===== src/rtl/uart_tx_stimulus.sv =====
// uart_tx_stimulus: FIFO-buffered UART transmitter emitting start, 8 data bits LSB first
// and STOP_BITS stop bits at BAUD_RATE derived from CLK_FREQ_MHZ.
module uart_tx_stimulus #(
    parameter int CLK_FREQ_MHZ = 27,
    parameter int BAUD_RATE    = 115200,
    parameter int FIFO_DEPTH   = 16,
    parameter int STOP_BITS    = 1
) (
    input  logic                        clk,
    input  logic                        reset,
    input  logic                        in_valid,
    input  logic [7:0]                  in_byte,
    output logic                        in_ready,
    output logic                        uart_tx,
    output logic                        busy,
    output logic [$clog2(FIFO_DEPTH):0] fifo_count
);
    localparam int BIT_CYCLES = (CLK_FREQ_MHZ * 1_000_000) / BAUD_RATE;
    localparam int CW = BIT_CYCLES > 1 ? $clog2(BIT_CYCLES) : 1;
    localparam int AW = $clog2(FIFO_DEPTH);
    localparam int CNTW = AW + 1;
    localparam logic [CW-1:0] LAST_CNT = CW'(BIT_CYCLES - 1);
    localparam logic [CNTW-1:0] FULL = CNTW'(FIFO_DEPTH);

    typedef enum logic [1:0] {IDLE, START, DATA, STOP} state_t;

    state_t          state_q;
    logic [CW-1:0]   cnt_q;
    logic [2:0]      idx_q;
    logic [7:0]      shift_q;
    logic            tx_q;
    logic [7:0]      mem_q [FIFO_DEPTH];
    logic [AW-1:0]   wr_q, rd_q;
    logic [CNTW-1:0] count_q, count_d;
    logic            bit_done, frame_end, push, pop;

    assign bit_done  = cnt_q == LAST_CNT;
    assign frame_end = state_q == STOP && bit_done && idx_q == 3'(STOP_BITS - 1);
    assign pop       = count_q != '0 && (state_q == IDLE || frame_end);
    assign push      = in_valid && in_ready;

    always_comb count_d = count_q + CNTW'(push) - CNTW'(pop);

    always_ff @(posedge clk) begin
        if (push) mem_q[wr_q] <= in_byte;
    end

    always_ff @(posedge clk) begin
        if (!reset) begin
            wr_q    <= '0;
            rd_q    <= '0;
            count_q <= '0;
        end else begin
            wr_q    <= push ? wr_q + 1'b1 : wr_q;
            rd_q    <= pop ? rd_q + 1'b1 : rd_q;
            count_q <= count_d;
        end
    end

    // idx_q counts data bits in DATA and stop bits in STOP
    always_ff @(posedge clk) begin
        if (!reset) begin
            state_q <= IDLE;
            tx_q    <= 1'b1;
            cnt_q   <= '0;
            idx_q   <= '0;
            shift_q <= '0;
        end else begin
            cnt_q <= bit_done ? '0 : cnt_q + 1'b1;
            case (state_q)
                IDLE: begin
                    cnt_q <= '0;
                    if (pop) begin
                        shift_q <= mem_q[rd_q];
                        tx_q    <= 1'b0;
                        state_q <= START;
                    end
                end
                START: if (bit_done) begin
                    tx_q    <= shift_q[0];
                    shift_q <= shift_q >> 1;
                    idx_q   <= '0;
                    state_q <= DATA;
                end
                DATA: if (bit_done) begin
                    if (idx_q == 3'd7) begin
                        tx_q    <= 1'b1;
                        idx_q   <= '0;
                        state_q <= STOP;
                    end else begin
                        tx_q    <= shift_q[0];
                        shift_q <= shift_q >> 1;
                        idx_q   <= idx_q + 1'b1;
                    end
                end
                STOP: if (bit_done) begin
                    if (frame_end) begin
                        if (pop) begin
                            shift_q <= mem_q[rd_q];
                            tx_q    <= 1'b0;
                            state_q <= START;
                        end else begin
                            state_q <= IDLE;
                        end
                    end else begin
                        idx_q <= idx_q + 1'b1;
                    end
                end
                default: state_q <= IDLE;
            endcase
        end
    end

    assign uart_tx    = tx_q;
    assign in_ready   = count_q < FULL;
    assign busy       = state_q != IDLE || count_q != '0;
    assign fifo_count = count_q;
endmodule


===== config.mk =====
export PLATFORM = ihp-sg13g2
export DESIGN_NAME = uart_tx_stimulus
export DESIGN_NICKNAME = d
export VERILOG_FILES = /design/src/rtl/uart_tx_stimulus.sv
export SDC_FILE = /design/constraint.sdc
export NUM_CORES = 1
export LEC_CHECK = 0
export BUFFER_PORTS_ARGS = -buffer_cell sg13g2_buf_1
export CAP_MARGIN = 40
export CORE_UTILIZATION = 45
export DETAILED_ROUTE_END_ITERATION = 16
export PLACE_DENSITY = 0.71
export SLEW_MARGIN = 5
export SYNTH_ARGS = -nofsm -noshare
export SYNTH_HDL_FRONTEND = slang
export SYNTH_SLANG_ARGS = --single-unit

===== constraint.sdc =====
create_clock -name clk -period 3.9 [get_ports clk]
set_input_delay 0.39 -clock clk [delete_from_list [all_inputs] [get_ports clk]]
set_output_delay 0.39 -clock clk [all_outputs]
set_load 0.03 [all_outputs]

==> impl_results.md, run 1 <==
- Top-Level Pins: 19
- Antenna violations before repair: 0
- VDD IR max: 3.34 mV
- Tot GR Track Use: 7.38%
- Max cap viols: 0
- Hpwl dp: 17.4 mm
- Tmin final: 1990 ps
- Pwr dens: 297 nW/um2
- RSZ-0062 raised after global routing: no
- Finished Layout Cells: 838
- Tapcells: 0
- Place WS: 1820 ps
- Design Power: 5.13 mW
- Worst r2r dst: shift_q[3]
- Vias in the first global route: 5,437
- Final #Nets: 844
- Worst EP required: 4140 ps
- Ratio of cells with drive above 1 in the final layout: 6.21%
- Initial DRC count: 245
- Outcome: finished, violations left
- Via density: 6.05
- DR pass1 iterations: 4
- Register area share after synthesis: 55.8%
- YS warnings: 1
- Max H-tree Level: 5
- Largest net degree at the start of global routing: 17
- # setup viols final: 0
- Register cell area after layout: 8180 um2
- Metal3 wire length: 11.0 mm
- Post-Route WL: 24.7 mm
- Final hold vios: 0
- Hold Startpoint: in_byte[5]
- Metal2 Routed Length: 13.1 mm
- Setup ws final: 1910 ps
- Critical Path AT: 2230 ps
- # clock sinks: 167
- Clock Skews: 9.64 ps
- Slew HR: 52.3%
- Residual DRC: 0
- Initial Util: 45.9%
- Die Y: 216 um
- Crit end category: flop
- Tightest Hold Check Type: in -> reg
- Reg2Reg Setup Slack: 1910 ps
- # rows: 47
- Setup Fix Bufs, Post-CTS: 0
- Leak Pwr: 1030 nW
- Die area: 46,500 um2
- Placed inst area: 15,700 um2
- Period Utilization, post-route: 51.0%
- Cts-stage hold buffer count: 0
- # fillers: 1,649
- WS Path Type: reg -> reg
- Die X: 216 um
- DP Cell Count: 782
- Setup TNS: 0 ps
- Final Instance Area: 17,300 um2
- # diodes: 0
- Metal4 wire length: 616 um
- Synthesized area: 14,700 um2
- Clock root cell: buf_8
- Final Max Slew Viols: 0
- Drt wl/cell: 29.5 um
- Syn Inst Count: 623
- Area of the multi-input gates: 5860 um2
- Maximum clock rate: 0.503 GHz
- Gpl congestion: 0.448
- Yosys cell types: 32
- Worst-skew pair later-pin latency: 380 ps
- Ys flop type: dfrbpq_1
- CTS resizes: 0
- Startpoint types: flop
- Reg2reg path depth: 7
- Cts bufs inserted: 49
- Worst-Margin Slew: 1200 ps
- Hold endpoint: mem_q[13][5]
- Syn avg cell area: 23.5 um2
- Synthesized flop and latch total: 167
- Hold Path Cell Cnt: 2
- Core area: 32,000 um2
- Max-fanout violation count: 1
- I/O Buffers: 18
- Area Growth Syn to Fin: 17.7%
- Clock tree buffer depth: 3
- Antenna-violating nets left: 0
- First-pass GRT wire length: 38.4 mm
- Critical path fanouts, max: 7
- Via Count: 5,067
- CTS clk-pin slew, worst paths: 30 ps
- Failing checks: fanout limit
- GRT overflow: 0
- CTS tree: built
[report_power, final]
part           switching, mW  internal, mW
logic                  0.321         0.350
clock network          0.558          1.22
registers             0.0873          2.59
total                  0.967          4.16
[state kept, by name (all words and copies together), names as in the netlist, named ones only]
register,cells
mem_q,128
wr_q,4
cnt_q,8
fifo_count,5
uart_tx,1
state_q,2
rd_q,4
idx_q,3
shift_q,8
[cells in the final DEF (no fill, tap or decap), types with 10 or more instances in the layout]
| cell type | count |
|---|---|
| a21oi_1 | 23 |
| and2_1 | 15 |
| buf_1 | 58 |
| buf_16 | 16 |
| buf_8 | 33 |
| dfrbpq_1 | 167 |
| inv_1 | 16 |
| mux2_1 | 147 |
| mux4_1 | 34 |
| nand2_1 | 13 |
| nand2b_1 | 10 |
| nand3_1 | 12 |
| nand4_1 | 11 |
| nor2_1 | 39 |
| nor3_1 | 10 |
| o21ai_1 | 18 |
| tiehi | 167 |
[worst max path at each step]
| stage | cells past startpoint | start | endpoint | slack [ps] |
|---|---|---|---|---|
| after CTS | 7 | flop | shift_q[3] | 1890 |
| final | 7 | flop | shift_q[3] | 1910 |
| after detailed placement | 5 | in_valid | mem_q[13][0] | 1820 |
| after floorplan | 7 | fifo_count[4] | mem_q[0][0] | 2550 |
| after global routing | 7 | flop | shift_q[3] | 1790 |
| after global placement | 4 | in_valid | mem_q[12][3] | 1890 |
[kinds of logic after synthesis]
kind of cell,count (synthesis),synth area share [%]
xor+xnor,12,1.19
buf+inv,74,4.21
simple gates,135,8.26
flops,167,55.8
other cells,1,0.0495
compound gates,53,3.50
mux,181,27.0
[critical path, stage by stage (launching register included)]
cell,delay (ps)
dfrbpq_1,220
buf_1,240
buf_1,300
buf_1,330
mux4_1,310
mux4_1,250
a21oi_1,130
o21ai_1,80
[per-layer routing]
metal   share of wire (%)  global-route usage, %
Metal4                2.5                  0.133
Metal3                 45                   12.0
Metal5                  0                      0
Metal2                 53                   18.0
[synth_stat cells, types with 6 or more instances]
library cell	n	area, um2
o21ai_1	18	163
xor2_1	6	87.1
nor2b_1	6	54.4
nor3_1	10	90.7
a21o_1	6	76.2
mux4_1	34	1300
dfrbpq_1	167	8180
nand2b_1	10	90.7
a21oi_1	23	209
nand4_1	11	120
buf_2	10	90.7
nand3_1	12	109
nand2_1	13	94.3
buf_1	48	348
inv_1	9	49.0
xnor2_1	6	87.1
mux2_1	147	2670
a22oi_1	6	65.1
and2_1	15	136
nor2_1	39	283
[layout make-up]
| class | instances | share of cell area, % |
|---|---|---|
| Multi-Input combinational cell | 381 | 33.9 |
| Clock inverter | 7 | 0.221 |
| Inverter | 9 | 0.284 |
| Timing Repair Buffer | 58 | 2.44 |
| Clock buffer | 49 | 8.71 |
| Tie cell | 167 | 7.02 |
| Sequential cell | 167 | 47.4 |
[stage by stage]
stage,util (%),hold WS (ps)
floorplan,-,266
global placement,49.2,281
detailed placement,49.2,283
CTS,54.0,204
global route,54.0,192
finish,54.0,224
Power figures use the tool's default switching activity.
==> run 2: changes to the inputs <==
- clock period: 3.9 -> 1.93 ns (I/O delays scaled with it)
==> run 2 against run 1 <==
  * The flow still finishes with violations (fanout limit)
  * Worst setup slack lost 1500 ps
  * Clock skew decreased by 4.4 ps
  * Sequential cell count stayed put
  * Wire length is 3.4% higher
  * Combinational power rose by 110%
  * Non-clock buffer count up 24
  * Clock power rose by 100%
  * Sequential share of layout area fell by 0.53 points
  * Final area grew 1.1%
==> impl_results.md, run 2 (same netlist as run 1, synthesis figures left out) <==
- CTS resizes: 0 (unchanged)
- Initial DRC count: 326 (+33%)
- Largest net degree at the start of global routing: 17 (unchanged)
- Most flops, register: mem_q
- Max cap viols: 0 (unchanged)
- WHS: 55.1 ps (-169 ps)
- I/O Buffers: 18 (unchanged)
- Tmin final: 1520 ps (-473 ps)
- Leak Pwr: 1020 nW (-1.2%)
- Setup Fix Bufs, Post-CTS: 0 (unchanged)
- Startpoint types: flop
- Max H-tree Level: 5 (unchanged)
- Tot GR Track Use: 7.53% (+0.15 points)
- Vias in the first global route: 5,564 (+2.3%)
- Pwr dens: 596 nW/um2 (+100%)
- # clock sinks: 167 (unchanged)
- Cts-stage hold buffer count: 0 (unchanged)
- Max-fanout violation count: 1 (unchanged)
- Hold Path Cell Cnt: 2 (unchanged)
- Hold Startpoint: in_byte[0]
- Clock Skews: 5.28 ps (-4.36 ps)
- RSZ-0062 raised after global routing: no
- Post-Route WL: 25.5 mm (+3.4%)
- Critical Path AT: 1770 ps (-460 ps)
- Max reg flops: 128 (unchanged)
- Antenna violations before repair: 0 (unchanged)
- # rows: 47 (unchanged)
- Tightest Hold Check Type: in -> reg
- Setup ws final: 413 ps (-1500 ps)
- Worst r2r dst: rd_q[1]
- Final hold vios: 0 (unchanged)
- Ratio of cells with drive above 1 in the final layout: 6.96% (+0.76 points)
- Maximum clock rate: 0.659 GHz (+31%)
- Place WS: 402 ps (-1420 ps)
- Worst-Margin Slew: 419 ps (-777 ps)
- Die Y: 216 um (unchanged)
- Largest regs: mem_q (128), cnt_q (8), shift_q (8)
- Area Growth Syn to Fin: 19.1%
- Most frequent cells in the layout: 167 x dfrbpq_1, 167 x tiehi, 147 x mux2_1, 74 x buf_1, 39 x nor2_1
- CTS clk-pin slew, worst paths: 30 ps (about the same)
- Via density: 6.07 (+0.40%)
- Via Count: 5,233 (+3.3%)
- Core area: 32,000 um2 (unchanged)
- VDD IR max: 6.68 mV (+100%)
- Top-Level Pins: 19 (unchanged)
- Setup TNS: 0 ps (unchanged)
- FF-to-FF Start: cnt_q[5]
- DR pass1 iterations: 4 (unchanged)
- Worst-skew pair later-pin latency: 370 ps (about the same)
- Final Max Slew Viols: 0 (unchanged)
- Residual DRC: 0 (unchanged)
- Hpwl dp: 18.4 mm (+5.8%)
- Die X: 216 um (unchanged)
- # setup viols final: 0 (unchanged)
- DP Cell Count: 806 (+3.1%)
- Finished Layout Cells: 862 (+2.9%)
- Cts bufs inserted: 49 (unchanged)
- Clock tree buffer depth: 3 (unchanged)
- Clock root cell: buf_8
- First-pass GRT wire length: 39.4 mm (+2.4%)
- Gpl congestion: 0.453 (+1.0%)
- # fillers: 1,658 (+0.55%)
- Hold endpoint: mem_q[4][0]
- CTS tree: built
- Worst EP required: 2180 ps (-1960 ps)
- Slew HR: 83.3% (+31 points)
- GRT overflow: 0 (unchanged)
- Period Utilization, post-route: 78.6% (+28 points)
- Critical path fanouts, max: 6 (-1)
- Tapcells: 0 (unchanged)
- # diodes: 0 (unchanged)
- Initial Util: 45.9% (unchanged)
- Reg2Reg Setup Slack: 410 ps (-1500 ps)
- Final #Nets: 868 (+2.8%)
- Failing checks: fanout limit
- Drt wl/cell: 29.6 um (+0.49%)
- Die area: 46,500 um2 (unchanged)
- WS Path Type: reg -> reg
- Outcome: finished, violations left
- Design Power: 10.4 mW (+100%)
- Reg2reg path depth: 6 (-1)
- Crit end category: flop
- Crit path launch: cnt_q[5]
- Antenna-violating nets left: 0 (unchanged)
## run 2: final cells by class
| class | count | area (um2) | area share, % |
|---|---|---|---|
| Clock inverter | 7 | 38.1 | 0.218 |
| Sequential cell | 167 | 8180 | 46.9 |
| Clock buffer | 49 | 1500 | 8.61 |
| Inverter | 9 | 49.0 | 0.281 |
| Tie cell | 167 | 1210 | 6.94 |
| Timing Repair Buffer | 82 | 615 | 3.52 |
| Multi-Input combinational cell | 381 | 5860 | 33.6 |
## run 2: metrics by stage
step                      area (um2)  utilization (%)
after floorplan                15900                -
after global placement         15900             49.8
after detailed placement       15900             49.8
after CTS                      17500             54.6
after global routing           17500             54.6
final                          17500             54.6
## run 2: worst max path at each step
stage | endpoint | slack, ps | depth (start not counted)
final | rd_q[1] | 410 | 6
after global routing | rd_q[1] | 270 | 6
after CTS | shift_q[2] | 420 | 6
after detailed placement | mem_q[14][2] | 400 | 6
after global placement | mem_q[14][3] | 410 | 6
after floorplan | mem_q[0][0] | 580 | 7
## run 2: worst max-delay path: stages (launching register included)
cell and delay (ps):
dfrbpq_1 230, nand4_1 210, nor4_2 290, a21o_1 230, buf_1 160, nand3_1 120, mux2_1 160
## run 2: per-layer routing
metal,up-vias,GRT usage [%],wire length (um)
Metal4,0,0.0666,628
Metal3,111,11.7,11200
Metal1,2699,-,-
Metal2,2423,19.1,13800
Metal5,-,0,0
## run 2: where the power goes
group,internal [mW],switching [mW]
Sequential,5.24,0.177
Clock,2.47,1.14
Combinational,0.713,0.673
==> run 3: changes to the inputs <==
- PLACE_DENSITY: 0.71 -> 0.73
- clock period: 1.93 -> 1.3 ns (I/O delays scaled with it)
==> run 3 against run 2 <==
  * The flow still finishes with violations (fanout limit)
  * Largest cell class unchanged
  * Worst setup slack got worse by 370 ps
  * Critical path type unchanged
  * Wire length shrank 4.6%
  * Global-route usage is 0.24 points lower
  * Combinational power is 68% higher
  * Largest power group unchanged
  * Non-clock buffer count increased by 45
==> impl_results.md, run 3 (same netlist as run 1, synthesis figures left out) <==
- Largest net degree at the start of global routing: 17 (unchanged)
- Area of the multi-input gates: 5900 um2 (+0.71%)
- Initial Util: 45.9% (unchanged)
- Die X: 216 um (unchanged)
- RSZ-0062 raised after global routing: yes
- Clock root cell: buf_8
- Initial DRC count: 229 (-30%)
- Finished Layout Cells: 907 (+5.2%)
- Hold Startpoint: in_byte[6]
- Max-fanout violation count: 1 (unchanged)
- # diodes: 0 (unchanged)
- Clock tree buffer depth: 3 (unchanged)
- Startpoint types: flop
- GRT overflow: 0 (unchanged)
- Critical path fanouts, max: 7 (+1)
- Post-Route WL: 24.4 mm (-4.6%)
- Crit path launch: cnt_q[0]
- Worst r2r dst: shift_q[3]
- Reg2reg path depth: 6 (unchanged)
- Pint: 12.7 mW (+51%)
- Design Power: 15.7 mW (+51%)
- CP cell instances: nand4_1 > buf_2 > or4_1 > a21o_1 > a21o_2 > o21ai_1
- Residual DRC: 0 (unchanged)
- Max cap viols: 0 (unchanged)
- Leak Pwr: 992 nW (-2.4%)
- # rows: 47 (unchanged)
- Drt wl/cell: 26.9 um (-9.4%)
- DR pass1 iterations: 4 (unchanged)
- Die area: 46,500 um2 (unchanged)
- Critical Path AT: 1490 ps (-280 ps)
- Most flops, register: mem_q
- Switching part of the total: 19.0% (-0.13 points)
- Period Utilization, post-route: 97.0% (+18 points)
- Largest regs: mem_q (128), cnt_q (8), shift_q (8)
- Area Growth Syn to Fin: 23.8%
- Crit-path max cell delay: 200 ps (-90 ps)
- Slowest cell on the critical path: or4_1
- Top-Level Pins: 19 (unchanged)
- Gpl congestion: 0.448 (-1.2%)
- Worst-Margin Slew: 230 ps (-189 ps)
- I/O Buffers: 18 (unchanged)
- Worst-skew pair later-pin latency: 370 ps (about the same)
- Reg2Reg Setup Slack: 40 ps (-370 ps)
- Antenna violations before repair: 0 (unchanged)
- Vias in the first global route: 5,595 (+0.56%)
- Via Count: 5,217 (-0.31%)
- DP Cell Count: 841 (+4.3%)
- Final #Nets: 913 (+5.2%)
- Hpwl dp: 18.0 mm (-2.0%)
- Pwr dens: 863 nW/um2 (+45%)
- Core area: 32,000 um2 (unchanged)
- Hold Path Cell Cnt: 2 (unchanged)
- Maximum clock rate: 0.793 GHz (+20%)
- Register cell area after layout: 8180 um2 (about the same)
- Antenna-violating nets left: 0 (unchanged)
- Max H-tree Level: 5 (unchanged)
- Combinational share of power: 14.9% (+1.6 points)
- Sequential share of power: 51.0% (-1.0 points)
- VDD IR max: 9.99 mV (+49%)
- Tapcells: 0 (unchanged)
- Worst EP required: 1530 ps (-650 ps)
- Max reg flops: 128 (unchanged)
- Leading cell type in the layout, fill and taps excluded: tiehi
- CTS clk-pin slew, worst paths: 30 ps (about the same)
- Hold endpoint: mem_q[3][6]
- Via density: 5.75 (-5.3%)
- FF-to-FF Start: cnt_q[0]
- Final hold vios: 0 (unchanged)
- Psw: 2.97 mW (+50%)
- # setup viols final: 0 (unchanged)
- Cts bufs inserted: 49 (unchanged)
- Most frequent cells in the layout: 167 x tiehi, 166 x dfrbpq_1, 147 x mux2_1, 81 x buf_1, 45 x buf_8
- Tot GR Track Use: 7.29% (-0.24 points)
- # clock sinks: 167 (unchanged)
- Tightest Hold Check Type: in -> reg
- WS Path Type: reg -> reg
- Outcome: finished, violations left
- Clk pwr share: 34.1% (-0.6 points)
- Ratio of cells with drive above 1 in the final layout: 11.6% (+4.6 points)
- Tmin final: 1260 ps (-256 ps)
- CTS tree: built
- First-pass GRT wire length: 38.2 mm (-3.0%)
- Crit end category: flop
- Final Max Slew Viols: 0 (unchanged)
- Clock Skews: 5.66 ps (+0.379 ps)
- Failing checks: fanout limit
- Die Y: 216 um (unchanged)
- Slew HR: 90.8% (+7.6 points)
- # fillers: 1,598 (-3.6%)
[run 3: how the worst max path moves through the flow]
stage	to	slack, ps	cells after the start
CTS	busy	0.3	4
global route	shift_q[2]	-80	6
global placement	mem_q[13][1]	10	7
finish	shift_q[3]	40	6
floorplan	mem_q[0][0]	30	7
detailed placement	mem_q[13][4]	5	7
[run 3: metal layers]
| metal | global-route usage [%] | vias up | wire (um) |
|---|---|---|---|
| Metal1 | - | 2792 | - |
| Metal2 | 17.6 | 2359 | 12900 |
| Metal3 | 12.0 | 66 | 11000 |
| Metal4 | 0.152 | 0 | 470 |
| Metal5 | 0 | - | 0 |
[run 3: cell type report]
| type | instances | area share (%) |
|---|---|---|
| clock inverters | 7 | 0.210 |
| multi-input cells | 381 | 32.5 |
| repair buffers | 127 | 6.98 |
| flip-flops and latches | 167 | 45.1 |
| clock buffers | 49 | 8.28 |
| inverters | 9 | 0.280 |
| tie cells | 167 | 6.67 |
[run 3: repair_timing]
item | in CTS | in global routing
gates resized for setup | 3 | 17
setup endpoints to repair | 2 | 122
pin swaps | 0 | 18
endpoints found under the hold margin | 7 | 0
setup buffers | 0 | 6
hold buffers | 4 | 0
[run 3: per-stage QoR]
stage / setup TNS, ps / hold WS (ps) / utilization (%) / setup WS [ps] / area [um2]
floorplan: 0 / 266 / - / 26.2 / 15900
global placement: 0 / 279 / 51.4 / 11.2 / 16400
global route: -855 / 20.6 / 56.8 / -82.8 / 18200
detailed placement: 0 / 280 / 51.4 / 5.15 / 16400
CTS: 0 / 5.52 / 56.4 / 0.292 / 18000
finish: 0 / 27.9 / 56.8 / 39.2 / 18200
[run 3: worst max-delay path, delay by kind of cell, from the launching register on]
| kind | cells | cell delay [ps] |
|---|---|---|
| buffers and inverters | 1 | 130 |
| AND/OR/NAND/NOR | 2 | 370 |
| AO/OA/AOI/OAI | 3 | 440 |
| flip-flops | 1 | 190 |
[run 3: power groups by stage]
stage,clock [mW],combinational [mW],sequential (mW)
floorplan,0,1.69,8.00
global placement,0,2.22,8.04
detailed placement,0,2.24,8.06
CTS,5.40,2.28,8.00
global route,5.64,2.54,8.04
finish,5.34,2.33,8.00
